--- config.mk ---
export PLATFORM = asap7
export DESIGN_NAME = tori_output_arbiter
export DESIGN_NICKNAME = d
export VERILOG_FILES = /design/src/rtl/tori_pkg.sv /design/src/rtl/tori_rr_picker.sv /design/src/rtl/tori_output_arbiter.sv
export SDC_FILE = /design/constraint.sdc
export NUM_CORES = 1
export LEC_CHECK = 0
export BUFFER_PORTS_ARGS = -buffer_cell BUFx2_ASAP7_75t_R
export CORE_UTILIZATION = 40
export CORNER = TC
export DETAILED_ROUTE_END_ITERATION = 12
export GPL_TIMING_DRIVEN = 0
export PLACE_DENSITY = 0.74
export SKIP_CTS_REPAIR_TIMING = 1
export SLEW_MARGIN = 20
export SYNTH_ARGS = -nofsm -noshare
export SYNTH_HDL_FRONTEND = slang
export SYNTH_SLANG_ARGS = --single-unit
--- constraint.sdc ---
# times in ps, capacitances in fF
create_clock -name clk -period 380 [get_ports clk]
set_input_delay 38 -clock clk [delete_from_list [all_inputs] [get_ports clk]]
set_output_delay 38 -clock clk [all_outputs]
set_load 2 [all_outputs]
--- src/rtl/tori_pkg.sv ---
// tori_pkg: shared port indices, defaults and types for the torus router.
package tori_pkg;
  localparam int LOCAL = 0;
  localparam int NORTH = 1;
  localparam int EAST = 2;
  localparam int SOUTH = 3;
  localparam int WEST = 4;
  localparam int N_PORTS_DEFAULT = 5;
  localparam int FIFO_WIDTH_DEFAULT = 32;
  typedef enum logic {EMPTY = 1'b0, FULL = 1'b1} state_t;
  typedef logic [FIFO_WIDTH_DEFAULT-1:0] flit_t;
endpackage

--- src/rtl/tori_rr_picker.sv ---
// tori_rr_picker: combinational round-robin priority search starting at rrPtr.
module tori_rr_picker
  import tori_pkg::*;
#(
  parameter int N_PORTS = N_PORTS_DEFAULT,
  parameter int PTR_W = $clog2(N_PORTS)
) (
  input  logic [N_PORTS-1:0] reqValid,
  input  logic [PTR_W-1:0]   rrPtr,
  input  logic               enable,
  output logic [N_PORTS-1:0] grant,
  output logic [PTR_W-1:0]   winner,
  output logic               anyGrant
);
  logic [PTR_W-1:0] idx;
  // Walk from the farthest offset down so the nearest requester overwrites.
  always_comb begin
    grant = '0;
    winner = '0;
    anyGrant = 1'b0;
    idx = '0;
    for (int k = N_PORTS - 1; k >= 0; k--) begin
      idx = PTR_W'((int'(rrPtr) + k) % N_PORTS);
      if (enable && reqValid[idx]) begin
        grant = '0;
        grant[idx] = 1'b1;
        winner = idx;
        anyGrant = 1'b1;
      end
    end
  end
endmodule

--- src/rtl/tori_output_arbiter.sv ---
// tori_output_arbiter: round-robin share of one output link with a one-entry output stage.
module tori_output_arbiter
  import tori_pkg::*;
#(
  parameter int FIFO_WIDTH = FIFO_WIDTH_DEFAULT,
  parameter int N_PORTS = N_PORTS_DEFAULT,
  localparam int PTR_W = $clog2(N_PORTS)
) (
  input  logic                         clk,
  input  logic                         reset,
  input  logic [N_PORTS-1:0]           reqValid,
  input  logic [N_PORTS*FIFO_WIDTH-1:0] reqData,
  output logic [N_PORTS-1:0]           readRequest,
  output logic [FIFO_WIDTH-1:0]        outData,
  output logic                         outWriteRequest,
  input  logic                         outHoldRequest
);
  state_t state, state_n;
  logic [PTR_W-1:0] rr_ptr, winner;
  logic can_load, any_grant;
  assign can_load = (state == EMPTY) || !outHoldRequest;
  assign outWriteRequest = (state == FULL);
  tori_rr_picker #(.N_PORTS(N_PORTS), .PTR_W(PTR_W)) picker (
    .reqValid(reqValid),
    .rrPtr(rr_ptr),
    .enable(can_load && !reset),
    .grant(readRequest),
    .winner(winner),
    .anyGrant(any_grant)
  );
  // A grant always refills; otherwise the flit stays only while held.
  always_comb begin
    state_n = EMPTY;
    state_n = (any_grant || (state == FULL && outHoldRequest)) ? FULL : EMPTY;
  end
  always_ff @(posedge clk) begin
    if (reset) begin
      state <= EMPTY;
      outData <= '0;
      rr_ptr <= '0;
    end else begin
      state <= state_n;
      if (any_grant) begin
        outData <= reqData[winner*FIFO_WIDTH +: FIFO_WIDTH];
        rr_ptr <= (int'(winner) == N_PORTS - 1) ? '0 : winner + 1'b1;
      end
    end
  end
endmodule

--- asap7_excerpts/config.mk ---
# From asap7/config.mk (excerpt)
# The design's config.mk overrides what is set with ?=.
export DONT_USE_CELLS          = *x1p*_ASAP7* *xp*_ASAP7*
export DONT_USE_CELLS          += SDF* ICG*
export IO_PLACER_H             ?= M4
export IO_PLACER_V             ?= M5
export PLACE_DENSITY ?= 0.60
export MIN_ROUTING_LAYER       ?= M2
export MIN_CLK_ROUTING_LAYER   ?= M4
export MAX_ROUTING_LAYER       ?= M7
--- asap7_excerpts/tech.lef ---
# From asap7/lef/asap7_tech_1x_201209.lef (excerpt)
LAYER M2
  TYPE ROUTING ;
  DIRECTION HORIZONTAL ;
  WIDTH 0.018 ;
  PITCH 0.045 0.036 ;
END M2
LAYER M3
  TYPE ROUTING ;
  DIRECTION VERTICAL ;
  PITCH 0.036 ;
  WIDTH 0.018 ;
END M3
LAYER M4
  TYPE ROUTING ;
  DIRECTION HORIZONTAL ;
  PITCH 0.048 ;
  WIDTH 0.024 ;
END M4
LAYER M5
  TYPE ROUTING ;
  DIRECTION VERTICAL ;
  PITCH 0.048 ;
  WIDTH 0.024 ;
END M5
LAYER M6
  TYPE ROUTING ;
  DIRECTION HORIZONTAL ;
  PITCH 0.064 ;
  WIDTH 0.032 ;
END M6
LAYER M7
  TYPE ROUTING ;
  DIRECTION VERTICAL ;
  PITCH 0.064 ;
  WIDTH 0.032 ;
  TYPE ROUTING ;
  DIRECTION VERTICAL ;
END M7
# From asap7/lef/asap7sc7p5t_28_R_1x_220121a.lef (excerpt)
SITE asap7sc7p5t
  CLASS CORE ;
  SIZE 0.054 BY 0.270 ;
END asap7sc7p5t
--- asap7_excerpts/setRC.tcl ---
# From asap7/setRC.tcl (excerpt)
# kohm/um and fF/um, for estimates until the routed wires are extracted.
set_layer_rc -layer M2 -resistance 4.62311E-02 -capacitance 1.84542E-01
set_layer_rc -layer M3 -resistance 3.63251E-02 -capacitance 1.53955E-01
set_layer_rc -layer M4 -resistance 2.03083E-02 -capacitance 1.89434E-01
set_layer_rc -layer M5 -resistance 1.93005E-02 -capacitance 1.71593E-01
set_layer_rc -layer M6 -resistance 1.18619E-02 -capacitance 1.76146E-01
set_layer_rc -layer M7 -resistance 1.25311E-02 -capacitance 1.47030E-01
set_wire_rc -signal -resistance 3.23151E-02 -capacitance 1.73323E-01
set_wire_rc -clock -resistance 5.13971E-02 -capacitance 1.44549E-01
--- asap7_excerpts/cells.lib ---
/* Parts of the Liberty data used for synthesis and timing (excerpt, values as in the source). It
   holds, for a selection of cell families, the type with the most total area after synthesis of the
   first run. It also covers part of the worst setup path after synthesis of the first run. Some of
   that path's arcs have their delay table, with only the index points near the path's slews and
   loads. Of an arc's conditions, only those that set its delay on the path are kept. All files have
   the units and conditions of the first. Other cells, attributes and tables are omitted. */
/* asap7/lib/NLDM/asap7sc7p5t_AO_RVT_TT_nldm_211120.lib.gz */
library (asap7sc7p5t_AO_RVT_TT_nldm_211120) {
  delay_model : table_lookup;
  capacitive_load_unit (1,ff);
  leakage_power_unit : "1pW";
  time_unit : "1ps";
  voltage_unit : "1V";
  nom_temperature : 25;
  nom_voltage : 0.7;
  operating_conditions (PVT_0P7V_25C) {
    process : 1;
    temperature : 25;
    voltage : 0.7;
  }
  cell (AO21x1_ASAP7_75t_R) {
    area : 0.08748;
    leakage_power () {
      value : 121.333;
    }
    pin (Y) {
      direction : output;
      function : "(A1 * A2) + (B)";
    }
    pin (A1) {
      direction : input;
      capacitance : 0.556025;
    }
    pin (A2) {
      direction : input;
      capacitance : 0.57002;
    }
    pin (B) {
      direction : input;
      capacitance : 0.570737;
    }
  }
}
/* asap7/lib/NLDM/asap7sc7p5t_INVBUF_RVT_TT_nldm_220122.lib.gz */
library (asap7sc7p5t_INVBUF_RVT_TT_nldm_211120) {
  lu_table_template (delay_template_7x7_x1) {
    variable_1 : input_net_transition;
    variable_2 : total_output_net_capacitance;
  }
  cell (BUFx2_ASAP7_75t_R) {
    area : 0.0729;
    leakage_power () {
      value : 136.426;
    }
    pin (Y) {
      direction : output;
      function : "A";
    }
    pin (A) {
      direction : input;
      capacitance : 0.534279;
    }
  }
  cell (BUFx4f_ASAP7_75t_R) {
    area : 0.11664;
    pin (Y) {
      direction : output;
      function : "A";
      timing () {
        related_pin : "A";
        timing_sense : positive_unate;
        timing_type : combinational;
        cell_fall (delay_template_7x7_x1) {
          index_1 ("20, 40, 80");
          index_2 ("2.88, 5.76, 11.52, 23.04");
          values ( \
            "22.941, 25.9408, 31.1485, 40.7929", \
            "29.1482, 32.2832, 37.5894, 47.3104", \
            "37.6572, 41.0096, 46.4767, 56.3074" \
          );
        }
      }
    }
    pin (A) {
      direction : input;
      capacitance : 1.00419;
    }
  }
}
/* asap7/lib/NLDM/asap7sc7p5t_OA_RVT_TT_nldm_211120.lib.gz */
library (asap7sc7p5t_OA_RVT_TT_nldm_211120) {
  lu_table_template (delay_template_7x7_x1) {
    variable_1 : input_net_transition;
    variable_2 : total_output_net_capacitance;
  }
  cell (OA211x2_ASAP7_75t_R) {
    area : 0.11664;
    pin (Y) {
      direction : output;
      function : "(A1 * B * C) + (A2 * B * C)";
      timing () {
        related_pin : "B";
        timing_sense : positive_unate;
        timing_type : combinational;
        when : "(A1 * A2 * C)";
        cell_fall (delay_template_7x7_x1) {
          index_1 ("10, 20");
          index_2 ("1.44, 2.88");
          values ( \
            "36.8354, 40.8781", \
            "40.1358, 44.159" \
          );
        }
      }
    }
    pin (A1) {
      direction : input;
      capacitance : 0.488092;
    }
    pin (A2) {
      direction : input;
      capacitance : 0.516908;
    }
    pin (B) {
      direction : input;
      capacitance : 0.393812;
    }
    pin (C) {
      direction : input;
      capacitance : 0.404454;
    }
  }
  cell (OA21x2_ASAP7_75t_R) {
    area : 0.10206;
    leakage_power () {
      value : 177.822;
    }
    pin (Y) {
      direction : output;
      function : "(A1 * B) + (A2 * B)";
      timing () {
        related_pin : "B";
        timing_sense : positive_unate;
        timing_type : combinational;
        when : "(A1 * !A2)";
        cell_rise (delay_template_7x7_x1) {
          index_1 ("10, 20");
          index_2 ("1.44, 2.88");
          values ( \
            "22.9436, 26.6196", \
            "25.2324, 28.9025" \
          );
        }
      }
    }
    pin (A1) {
      direction : input;
      capacitance : 0.554684;
    }
    pin (A2) {
      direction : input;
      capacitance : 0.584891;
    }
    pin (B) {
      direction : input;
      capacitance : 0.572654;
    }
  }
}
/* asap7/lib/NLDM/asap7sc7p5t_SEQ_RVT_TT_nldm_220123.lib */
library (asap7sc7p5t_SEQ_RVT_TT_nldm_220123) {
  lu_table_template (delay_template_7x7) {
    variable_1 : input_net_transition;
    variable_2 : total_output_net_capacitance;
  }
  cell (DFFHQNx1_ASAP7_75t_R) {
    area : 0.2916;
    leakage_power () {
      value : 229.737;
    }
    pin (QN) {
      direction : output;
      function : "IQN";
      timing () {
        related_pin : "CLK";
        timing_sense : non_unate;
        timing_type : rising_edge;
        cell_fall (delay_template_7x7) {
          index_1 ("5, 10");
          index_2 ("2.88, 5.76, 11.52");
          values ( \
            "58.9449, 71.3712, 92.0028", \
            "60.6831, 73.1098, 93.7363" \
          );
        }
      }
    }
    pin (CLK) {
      direction : input;
      capacitance : 0.474736;
    }
    pin (D) {
      direction : input;
      capacitance : 0.558822;
    }
    ff (IQN,IQNN) {
      clocked_on : "CLK";
      next_state : "!D";
    }
  }
}
/* asap7/lib/NLDM/asap7sc7p5t_SIMPLE_RVT_TT_nldm_211120.lib.gz */
library (asap7sc7p5t_SIMPLE_RVT_TT_nldm_211120) {
  lu_table_template (delay_template_7x7_x1) {
    variable_1 : input_net_transition;
    variable_2 : total_output_net_capacitance;
  }
  cell (NOR3x2_ASAP7_75t_R) {
    area : 0.2916;
    pin (Y) {
      direction : output;
      function : "(!A * !B * !C)";
      timing () {
        related_pin : "A";
        timing_sense : negative_unate;
        timing_type : combinational;
        cell_rise (delay_template_7x7_x1) {
          index_1 ("10, 20, 40");
          index_2 ("2.88, 5.76");
          values ( \
            "13.7365, 19.7072", \
            "16.7221, 22.5964", \
            "20.843, 28.2476" \
          );
        }
      }
    }
    pin (A) {
      direction : input;
      capacitance : 2.66285;
    }
    pin (B) {
      direction : input;
      capacitance : 2.60414;
    }
    pin (C) {
      direction : input;
      capacitance : 2.40228;
    }
  }
  cell (OR3x1_ASAP7_75t_R) {
    area : 0.08748;
    pin (Y) {
      direction : output;
      function : "(A) + (B) + (C)";
      timing () {
        related_pin : "A";
        timing_sense : positive_unate;
        timing_type : combinational;
        cell_fall (delay_template_7x7_x1) {
          index_1 ("5, 10, 20");
          index_2 ("0.72, 1.44, 2.88");
          values ( \
            "25.7458, 29.3404, 35.2803", \
            "26.7856, 30.3813, 36.3023", \
            "29.6559, 33.2429, 39.1567" \
          );
        }
      }
    }
    pin (A) {
      direction : input;
      capacitance : 0.591509;
    }
    pin (B) {
      direction : input;
      capacitance : 0.553062;
    }
    pin (C) {
      direction : input;
      capacitance : 0.553348;
    }
  }
}
Use of the excerpt's cells after synthesis of the first run
cells by type
  cell type         number  area (µm²)
  OA21x2            204     20.820
  DFFHQNx1          36      10.498
  AO21x1            42      3.674
  BUFx2             37      2.697
  OA211x2           13      1.516
  OR3x1             11      0.962
  NOR3x2            1       0.292
  BUFx4f            1       0.117
  other types (32)  212     25.646
  all cells         557     66.222

Worst setup path after synthesis of the first run, arc by arc
Ideal clock, no wire load.

start of the path
  kind = reg2reg
  launch clock arrival = 0.0 ps

arcs
  cell type  arc      edge in and out  input transition (ps)  fanout  load capacitance (fF)  arc delay (ps)
  DFFHQNx1   CLK->QN  rise->fall       0.0                    3       4.29                   63.3
  BUFx4f     A->Y     fall->fall       43.9                   10      7.24                   34.5
  BUFx6f     A->Y     fall->fall       17.7                   10      5.88                   22.7
  OA211x2    A1->Y    fall->fall       11.5                   1       0.59                   30.9
  OR3x1      A->Y     fall->fall       12.7                   2       1.54                   31.5
  OA21x2     A2->Y    fall->fall       17.5                   3       1.32                   27.2
  OA211x2    B->Y     fall->fall       11.0                   1       0.49                   34.5
  OA211x2    A1->Y    fall->fall       12.3                   1       0.63                   31.2
  BUFx3      A->Y     fall->fall       12.8                   8       6.90                   26.7
  NOR3x2     A->Y     fall->rise       20.0                   6       5.32                   21.7
  BUFx6f     A->Y     rise->rise       33.0                   10      5.73                   25.4
  OA21x2     B->Y     rise->rise       13.4                   1       1.06                   22.8
  OA31x2     A3->Y    rise->rise       10.7                   1       0.56                   24.2

end of the path
  arrival time = 396.6 ps
  data required time = 360.3 ps
  slack = -36.3 ps

==> results of run 1 <==
logic make-up (layout without fill, tap and decap cells):
logic type / count (synthesis) / in the layout / share of synthesized area
compound gates: 352 / 352 / 0.634
xor+xnor: 2 / 2 / 0.00506
simple gates: 59 / 60 / 0.0883
fa+ha+maj: 1 / 1 / 0.00198
buf+inv: 107 / 370 / 0.112
flops: 36 / 36 / 0.159
worst max-delay path, delay by kind of cell, from the launching register on:
kind | cells | cell delay, ps
AOI/OAI and AO/OA | 5 | 124
and+or+nand+nor | 3 | 78
buffers and inverters | 5 | 100
DFF | 1 | 80
sequential cells by signal (all words and copies together), names as in the netlist:
signal / flops
outData: 32
outWriteRequest: 1
rr_ptr: 3
stage by stage:
step                      std cells  hold WS (ps)   util
after floorplan                 557          47.8      -
after global placement          856          72.9  0.521
after detailed placement        856          72.4  0.521
after CTS                       864          7.89  0.526
after global routing            915          3.15  0.567
final                           915          5.82  0.567
per-layer routing:
metal  track usage  up-vias  share of wire
M2           0.255     3615           0.36
M1               -     2589              -
M5          0.0413        2          0.053
M7               0        -              0
M3           0.214      618           0.46
M6               0        0              0
M4          0.0368      122           0.13
worst max path at each step:
| stage | to | slack [ps] | from | cells after the start |
|---|---|---|---|---|
| final | readRequest[3] | -101 | rr_ptr[0] | 13 |
| after global routing | readRequest[3] | -115 | rr_ptr[0] | 13 |
| after CTS | readRequest[3] | -128 | rr_ptr[0] | 12 |
| after detailed placement | outData[13] | -71 | rr_ptr[1] | 12 |
| after global placement | outData[13] | -73 | rr_ptr[1] | 12 |
| after floorplan | outData[24] | -30 | rr_ptr[2] | 12 |
cell type report:
class,count,area share
multi-input combinational,415,0.528
timing repair buffer,255,0.220
sequential,36,0.114
buffer,62,0.0772
tap,94,0.0297
inverter,45,0.0228
clock buffer,8,0.00838
Yosys cell counts:
master    number  area [sq um]
OR4x1          4         0.408
OA211x2       13          1.52
AO211x2        1         0.233
DFFHQNx1      36          10.5
AO32x1         3         0.350
BUFx6f         8          1.17
OA22x2        33          4.81
AND2x4         1         0.146
OAI21x1        5         0.583
AND4x1         4         0.408
BUFx2         37          2.70
BUFx4f         1         0.117
BUFx3         16          1.40
AOI21x1        6         0.700
AOI22x1        1         0.146
NOR3x2         1         0.292
OR2x2          3         0.262
INVx2          3         0.175
AOI211x1       2         0.350
AND5x2         1         0.292
NOR3x1         1         0.160
AND3x1         8         0.700
INVx1         41          1.79
AO31x2         3         0.700
INVx3          1        0.0729
OA31x2        33          7.22
OR5x1          1         0.117
XOR2x2         1         0.160
OA33x2         1         0.146
AND2x2        14          1.22
MAJx2          1         0.131
XNOR2x1        1         0.175
NOR2x1         3         0.262
AO221x1        3         0.437
OAI22x1        1         0.146
OR3x1         11         0.962
OA21x2       204          20.8
AO21x1        42          3.67
AO221x2        1         0.160
NAND2x1        7         0.612
==> results.toml, run 1 <==
[yosys]
ys_seq_area_frac = 0.159
yosysWarnings = 1
synth.cell_area_sq_um = 66.2
yosys.cell_types.count = 40
synth.ff_latch_count = 36
netlist_instances = 557
synthesized_area_per_cell_sq_um = 0.119
synth_fp_nets = 725

[sta]
worst-slew-pin-transition_ps = 64.1
grt_setup_unrepaired = "yes"
final.min_clock_period_ps = 481
final_ws_setup_ps = -101
setup_violation_total_in_the_final_timing_report = 40
fmaxAchievable_mhz = 2080
tns_ps = -2911
worst_clock_skew_ps = 2.09
relSlewSlack = 0.800
number_of_slew_limit_violations_in_the_final_report = 0
timing_hold_violations_final = 0
layout_worst_path_cycle_share = 1.27

[critical_path]
critical_path_arrival_ps = 443
timing.critical_path.cells = "BUFx6f -> OR3x1 -> OA21x2 -> OA211x2 -> OAI21x1 -> BUFx3 -> OA211x2 -> OA211x2 -> BUFx6f -> NOR2x2 -> OR3x1 -> INVx1 -> BUFx3"
cp_slowest_stage_delay_ps = 80
rr_worst_depth = 15
reg2reg_setup_slack_ps = -82
cpMostUsedCell = "OA211x2"
r2r-start = "rr_ptr[0]"
worstReg2RegEnd = "outData[19]"
cp.required_ps = 342
endpoint_kind = "output pin"
critPathKind = "flop to output pin"
timing.critical_path.slowest_stage_cell = "DFFHQNx2"
worstPathMaxFanout = 5
worst_setup_path_start_kind = "flop"

[placed_design]
place.port_buffers = 205
placed_area_sq_um = 84.6
post-place-ws_ps = -71.4
hpwl_mm = 1.66
routabilityCongestion = 0.591

[drt]
drt_iter0_markers = 157
wl_m3_mm = 1.03
routedLengthm2_um = 802
drt_drc_violations_left = 0
wl_m4_um = 291
detailroute.via_count = 6946
drtPass1Iterations = 4
wire_per_inst_um = 2.45
route.detailed.vias_per_inst = 7.59
detail_route.wirelength_mm = 2.24
number_of_routed_nets_with_antenna_violations = 0

[layout]
mostFrequentLayoutCell = "BUFx2"
final_area_sq_um = 92.2
multi_input_area_sq_um = 48.7
layout.cells.most_common_list = "BUFx2 (232), OA21x2 (204), BUFx3 (46)"
fill_cells = 866
finalNetCount = 988
syn_to_final_growth_pct = 39.2
layout-drive-gt1-share = 0.787
register_area_sq_um = 10.5
antenna_cells_inserted = 0

[hold_path]
timing.hold.worst_endpoint = "rr_ptr[2]"
hold-path-cell-count = 3
hold_wc_startpoint = "reset"
min-delay-path-class = "input port to flop"

[floorplan]
initial_utilization = 0.408
fp.coreArea_sq_um = 162
num_io_pins = 206
fp.dieArea_sq_um = 221
count_of_standard_cell_rows = 47
die_width_um = 14.9
floorplan.die.height_um = 14.9

[global_routing]
grt_max_degree = 11
grt_usage = 0.112
overflow = 0
via_count_of_the_first_global_routing_pass = 6179
grt_pass1_wl_mm = 3.20

[clocking]
insertion_delay_ps = 57
clock-root-buffer = "BUFx4"
tritoncts.num_buffers = 5
clk_transition_reported_paths_ps = 22
cts_sinks = 36
clockBufferDepth = 2
clock_tree.htree_level_count = 2
cts_tree = "done"

[status]
failed_checks = "negative setup slack"
status = "finished with violations"

[job]
drv.max_cap_violation_count = 0
Power of run 1 is left out: the tool's default activity adds up to more than one toggle a clock period on the data nets, which glitch-free logic cannot reach.
==> run 2, diff against run 1 <==
REMOVE_ABC_BUFFERS = 1   (was not set)
SLEW_MARGIN = not set   (was 20)
==> results.toml, run 2 (same netlist as run 1, synthesis figures left out) <==
[clocking]
insertion_delay_ps = 58
clock-root-buffer = "BUFx4"
tritoncts.num_buffers = 5
cts_sinks = 36
cts_tree = "done"
clk_transition_reported_paths_ps = 24
clockBufferDepth = 2
clock_tree.htree_level_count = 2

[sta]
worst_clock_skew_ps = 3.08
relSlewSlack = 0.128
layout_worst_path_cycle_share = 1.27
number_of_slew_limit_violations_in_the_final_report = 0
timing_hold_violations_final = 0
setup_violation_total_in_the_final_timing_report = 41
fmaxAchievable_mhz = 2070
final_ws_setup_ps = -103
grt_setup_unrepaired = "yes"
worst-slew-pin-transition_ps = 279
final.min_clock_period_ps = 483

[drt]
number_of_routed_nets_with_antenna_violations = 0
detail_route.wirelength_mm = 2.46
drtPass1Iterations = 4
drt_drc_violations_left = 0
detailroute.via_count = 7223
drt_iter0_markers = 159
wire_per_inst_um = 2.70
route.detailed.vias_per_inst = 7.93

[layout]
register_area_sq_um = 10.5
fill_cells = 827
antenna_cells_inserted = 0
top_register = "outData"
multi_input_area_sq_um = 50.6
layout-drive-gt1-share = 0.792
layout.cells.most_common_list = "OA21x2 (210), BUFx2 (202), BUFx3 (63)"
fin_util = 0.572
finalNetCount = 984
syn_to_final_growth_pct = 40.2
mostFrequentLayoutCell = "OA21x2"
largest_register_ffs = 32

[floorplan]
die_width_um = 14.9
initial_utilization = 0.408
floorplan.die.height_um = 14.9
fp.coreArea_sq_um = 162
fp.dieArea_sq_um = 221
num_io_pins = 206
count_of_standard_cell_rows = 47

[critical_path]
endpoint_kind = "output pin"
cp.required_ps = 342
rr_worst_depth = 13
worstReg2RegEnd = "outData[29]"
r2r-start = "rr_ptr[2]"
worstPathMaxFanout = 6
timing.critical_path.slowest_stage_cell = "DFFHQNx2"
reg2reg_setup_slack_ps = -90
critical_path_arrival_ps = 445
timing.critical_path.cells = "BUFx3 -> BUFx6f -> OA211x2 -> AO221x2 -> AO221x2 -> AND2x4 -> OA211x2 -> BUFx3 -> OA22x2 -> BUFx6f"
worst_setup_path_start_kind = "flop"
critPathKind = "flop to output pin"
cp_slowest_stage_delay_ps = 80

[global_routing]
via_count_of_the_first_global_routing_pass = 5904
overflow = 0
grt_usage = 0.105
grt_pass1_wl_mm = 3.03
grt_max_degree = 66

[status]
failed_checks = "negative setup slack"
status = "finished with violations"

[placed_design]
hpwl_mm = 1.38
routabilityCongestion = 0.553
place.port_buffers = 205

[job]
drv.max_cap_violation_count = 0

[hold_path]
min-delay-path-class = "input port to flop"
hold_wc_startpoint = "reset"
hold-path-cell-count = 3
timing.hold.worst_endpoint = "rr_ptr[2]"
-- run 2: worst max-delay path: cells and delay by family, from the launching register on --
kind,cells,cell delay (ps)
and+or+nand+nor,1,22
buffers and inverters,4,90
AOI/OAI and AO/OA,5,192
DFF,1,80
-- run 2: final cells by class --
class / count / share of cell area
inverter: 45 / 0.0236
timing repair inverter: 2 / 0.00188
clock inverter: 1 / 0.000785
multi-input combinational: 427 / 0.545
tap: 94 / 0.0295
timing repair buffer: 299 / 0.278
clock buffer: 7 / 0.00848
sequential: 36 / 0.114
-- run 2: per-stage QoR --
stage          hold slack [ps]  area [sq um]  setup slack, ps  setup TNS, ps  std cells
2_1_floorplan             47.8          60.8             -225          -8643        495
3_3_place_gp              70.9          78.5             -356         -13319        794
3_5_place_dp              71.2          79.8             -360         -13237        802
4_1_cts                   5.45          80.7             -362         -13650        810
5_1_grt                   1.22          92.8             -113          -3549        911
6_report                  4.02          92.8             -103          -3320        911
-- run 2: metal layers --
layer	wire, um	track usage	share of wire	vias to the layer above
M4	326	0.0300	0.13	141
M7	0	0	0	-
M5	141	0.0394	0.057	2
M3	1110	0.201	0.45	701
M1	-	-	-	2610
M2	885	0.242	0.36	3769
M6	1	0	0.00041	0
-- run 2: worst max path at each step --
stage | from | to | slack (ps) | cells after the start
floorplan | rr_ptr[1] | outData[0] | -225 | 9
global placement | rr_ptr[1] | rr_ptr[0] | -356 | 8
finish | rr_ptr[2] | readRequest[1] | -103 | 10
global route | rr_ptr[2] | readRequest[3] | -113 | 11
CTS | rr_ptr[1] | rr_ptr[0] | -362 | 8
detailed placement | rr_ptr[1] | rr_ptr[0] | -360 | 8
Power of run 2 is left out for the same reason.
==> run 3, diff against run 2 <==
BUFFER_PORTS_ARGS = not set   (was -buffer_cell BUFx2_ASAP7_75t_R)
CORE_MARGIN = 1.2   (was not set)
DONT_BUFFER_PORTS = 1   (was not set)
PLACE_DENSITY = 0.7   (was 0.74)
==> results.toml, run 3 (same netlist as run 1, synthesis figures left out) <==
[critical_path]
critical_path.n_buffers_inverters = 2
worstPathMaxFanout = 6
cp_slowest_stage_delay_ps = 85
cp.required_ps = 342
worst_setup_path_start_kind = "flop"
critPathKind = "flop to output pin"
worst_path_dominant_cell_family = "compound AO/OA/AOI/OAI gates"
critical_path_arrival_ps = 430
timing.critical_path.slowest_stage_cell = "DFFHQNx2"
timing.critical_path.cells = "BUFx6f -> MAJx2 -> AO221x2 -> AO221x1 -> AND2x4 -> OA211x2 -> BUFx3 -> OA22x2"
endpoint_kind = "output pin"

[floorplan]
count_of_standard_cell_rows = 47
floorplan.die.height_um = 15.3
num_io_pins = 206
initial_utilization = 0.408
fp.coreArea_sq_um = 162
die_width_um = 15.3
fp.dieArea_sq_um = 233

[placed_design]
place.port_buffers = 0
routabilityCongestion = 0.543
post-place-ws_ps = -360
hpwl_mm = 1.33

[drt]
wire_per_inst_um = 3.46
detailroute.via_count = 6325
drtPass1Iterations = 4
number_of_routed_nets_with_antenna_violations = 0
route.detailed.vias_per_inst = 9.13
detail_route.wirelength_mm = 2.40
drt_iter0_markers = 220
drt_drc_violations_left = 0

[sta]
worst-slew-pin-transition_ps = 289
tns_ps = -2879
grt_setup_unrepaired = "yes"
final_ws_setup_ps = -87.7
final.min_clock_period_ps = 468
fmaxAchievable_mhz = 2140
relSlewSlack = 0.0957
timing_hold_violations_final = 0
setup_violation_total_in_the_final_timing_report = 40
layout_worst_path_cycle_share = 1.23
number_of_slew_limit_violations_in_the_final_report = 0
worst_clock_skew_ps = 3.98

[layout]
syn_to_final_growth_pct = 14.6
mostFrequentLayoutCell = "OA21x2"
layout-drive-gt1-share = 0.716
finalNetCount = 766
fill_cells = 803
multi_input_area_sq_um = 50.8
antenna_cells_inserted = 0
register_area_sq_um = 10.5
layout.cells.most_common_list = "OA21x2 (211), BUFx3 (49), AO21x1 (41)"
top_register = "outData"
largest_register_ffs = 32

[global_routing]
via_count_of_the_first_global_routing_pass = 5162
grt_max_degree = 66
grt_usage = 0.0928
grt_pass1_wl_mm = 2.75
overflow = 0

[clocking]
cts_sinks = 36
insertion_delay_ps = 58
cts_tree = "done"
tritoncts.num_buffers = 5
clockBufferDepth = 2
clock-root-buffer = "BUFx4"
clock_tree.htree_level_count = 2
clk_transition_reported_paths_ps = 25

[status]
failed_checks = "negative setup slack"
status = "finished with violations"

[job]
drv.max_cap_violation_count = 0

[hold_path]
min-delay-path-class = "input port to flop"
==> run 3: final timing paths <==
check,from,endpoint,slack [ps],depth (start not counted)
setup / recovery,rr_ptr[0],readRequest[1],-88,8
hold / removal,reqData[140],outData[12],5,2
setup reg to reg,rr_ptr[0],outData[10],-78,11
hold reg to reg,rr_ptr[2],rr_ptr[2],97,3
==> run 3: worst register-to-register path, stage delays in order (launching register included) <==
cell      delay, ps
DFFHQNx2         85
BUFx6f           33
MAJx2            31
AO221x2          45
AO221x1          46
AND2x4           27
OA211x2          47
BUFx4f           36
NOR3x2           20
BUFx6f           25
OA21x2           28
OA31x2           25
==> run 3: final cells by class <==
class                      instances  share of cell area
timing repair inverter             3             0.00307
timing repair buffer              78               0.112
multi-input combinational        429               0.669
inverter                          45              0.0292
clock buffer                       7              0.0104
sequential                        36               0.139
tap                               94              0.0361
clock inverter                     1            0.000960
==> run 3: routing by layer <==
| metal | global-route usage | routed length (um) |
|---|---|---|
| M2 | 0.195 | 849 |
| M3 | 0.180 | 1080 |
| M4 | 0.0368 | 325 |
| M5 | 0.0410 | 143 |
| M6 | 0 | 0 |
| M7 | 0 | 0 |
==> run 3: through the flow <==
step	hold WS [ps]	instance area, sq um	util	instances
CTS	-17.6	65.6	0.404	603
global route	1.44	75.9	0.467	693
floorplan	47.8	60.8	-	495
global placement	48.8	63.6	0.392	589
detailed placement	48.9	64.7	0.398	595
finish	4.84	75.9	0.467	693
Power of run 3 is left out for the same reason.
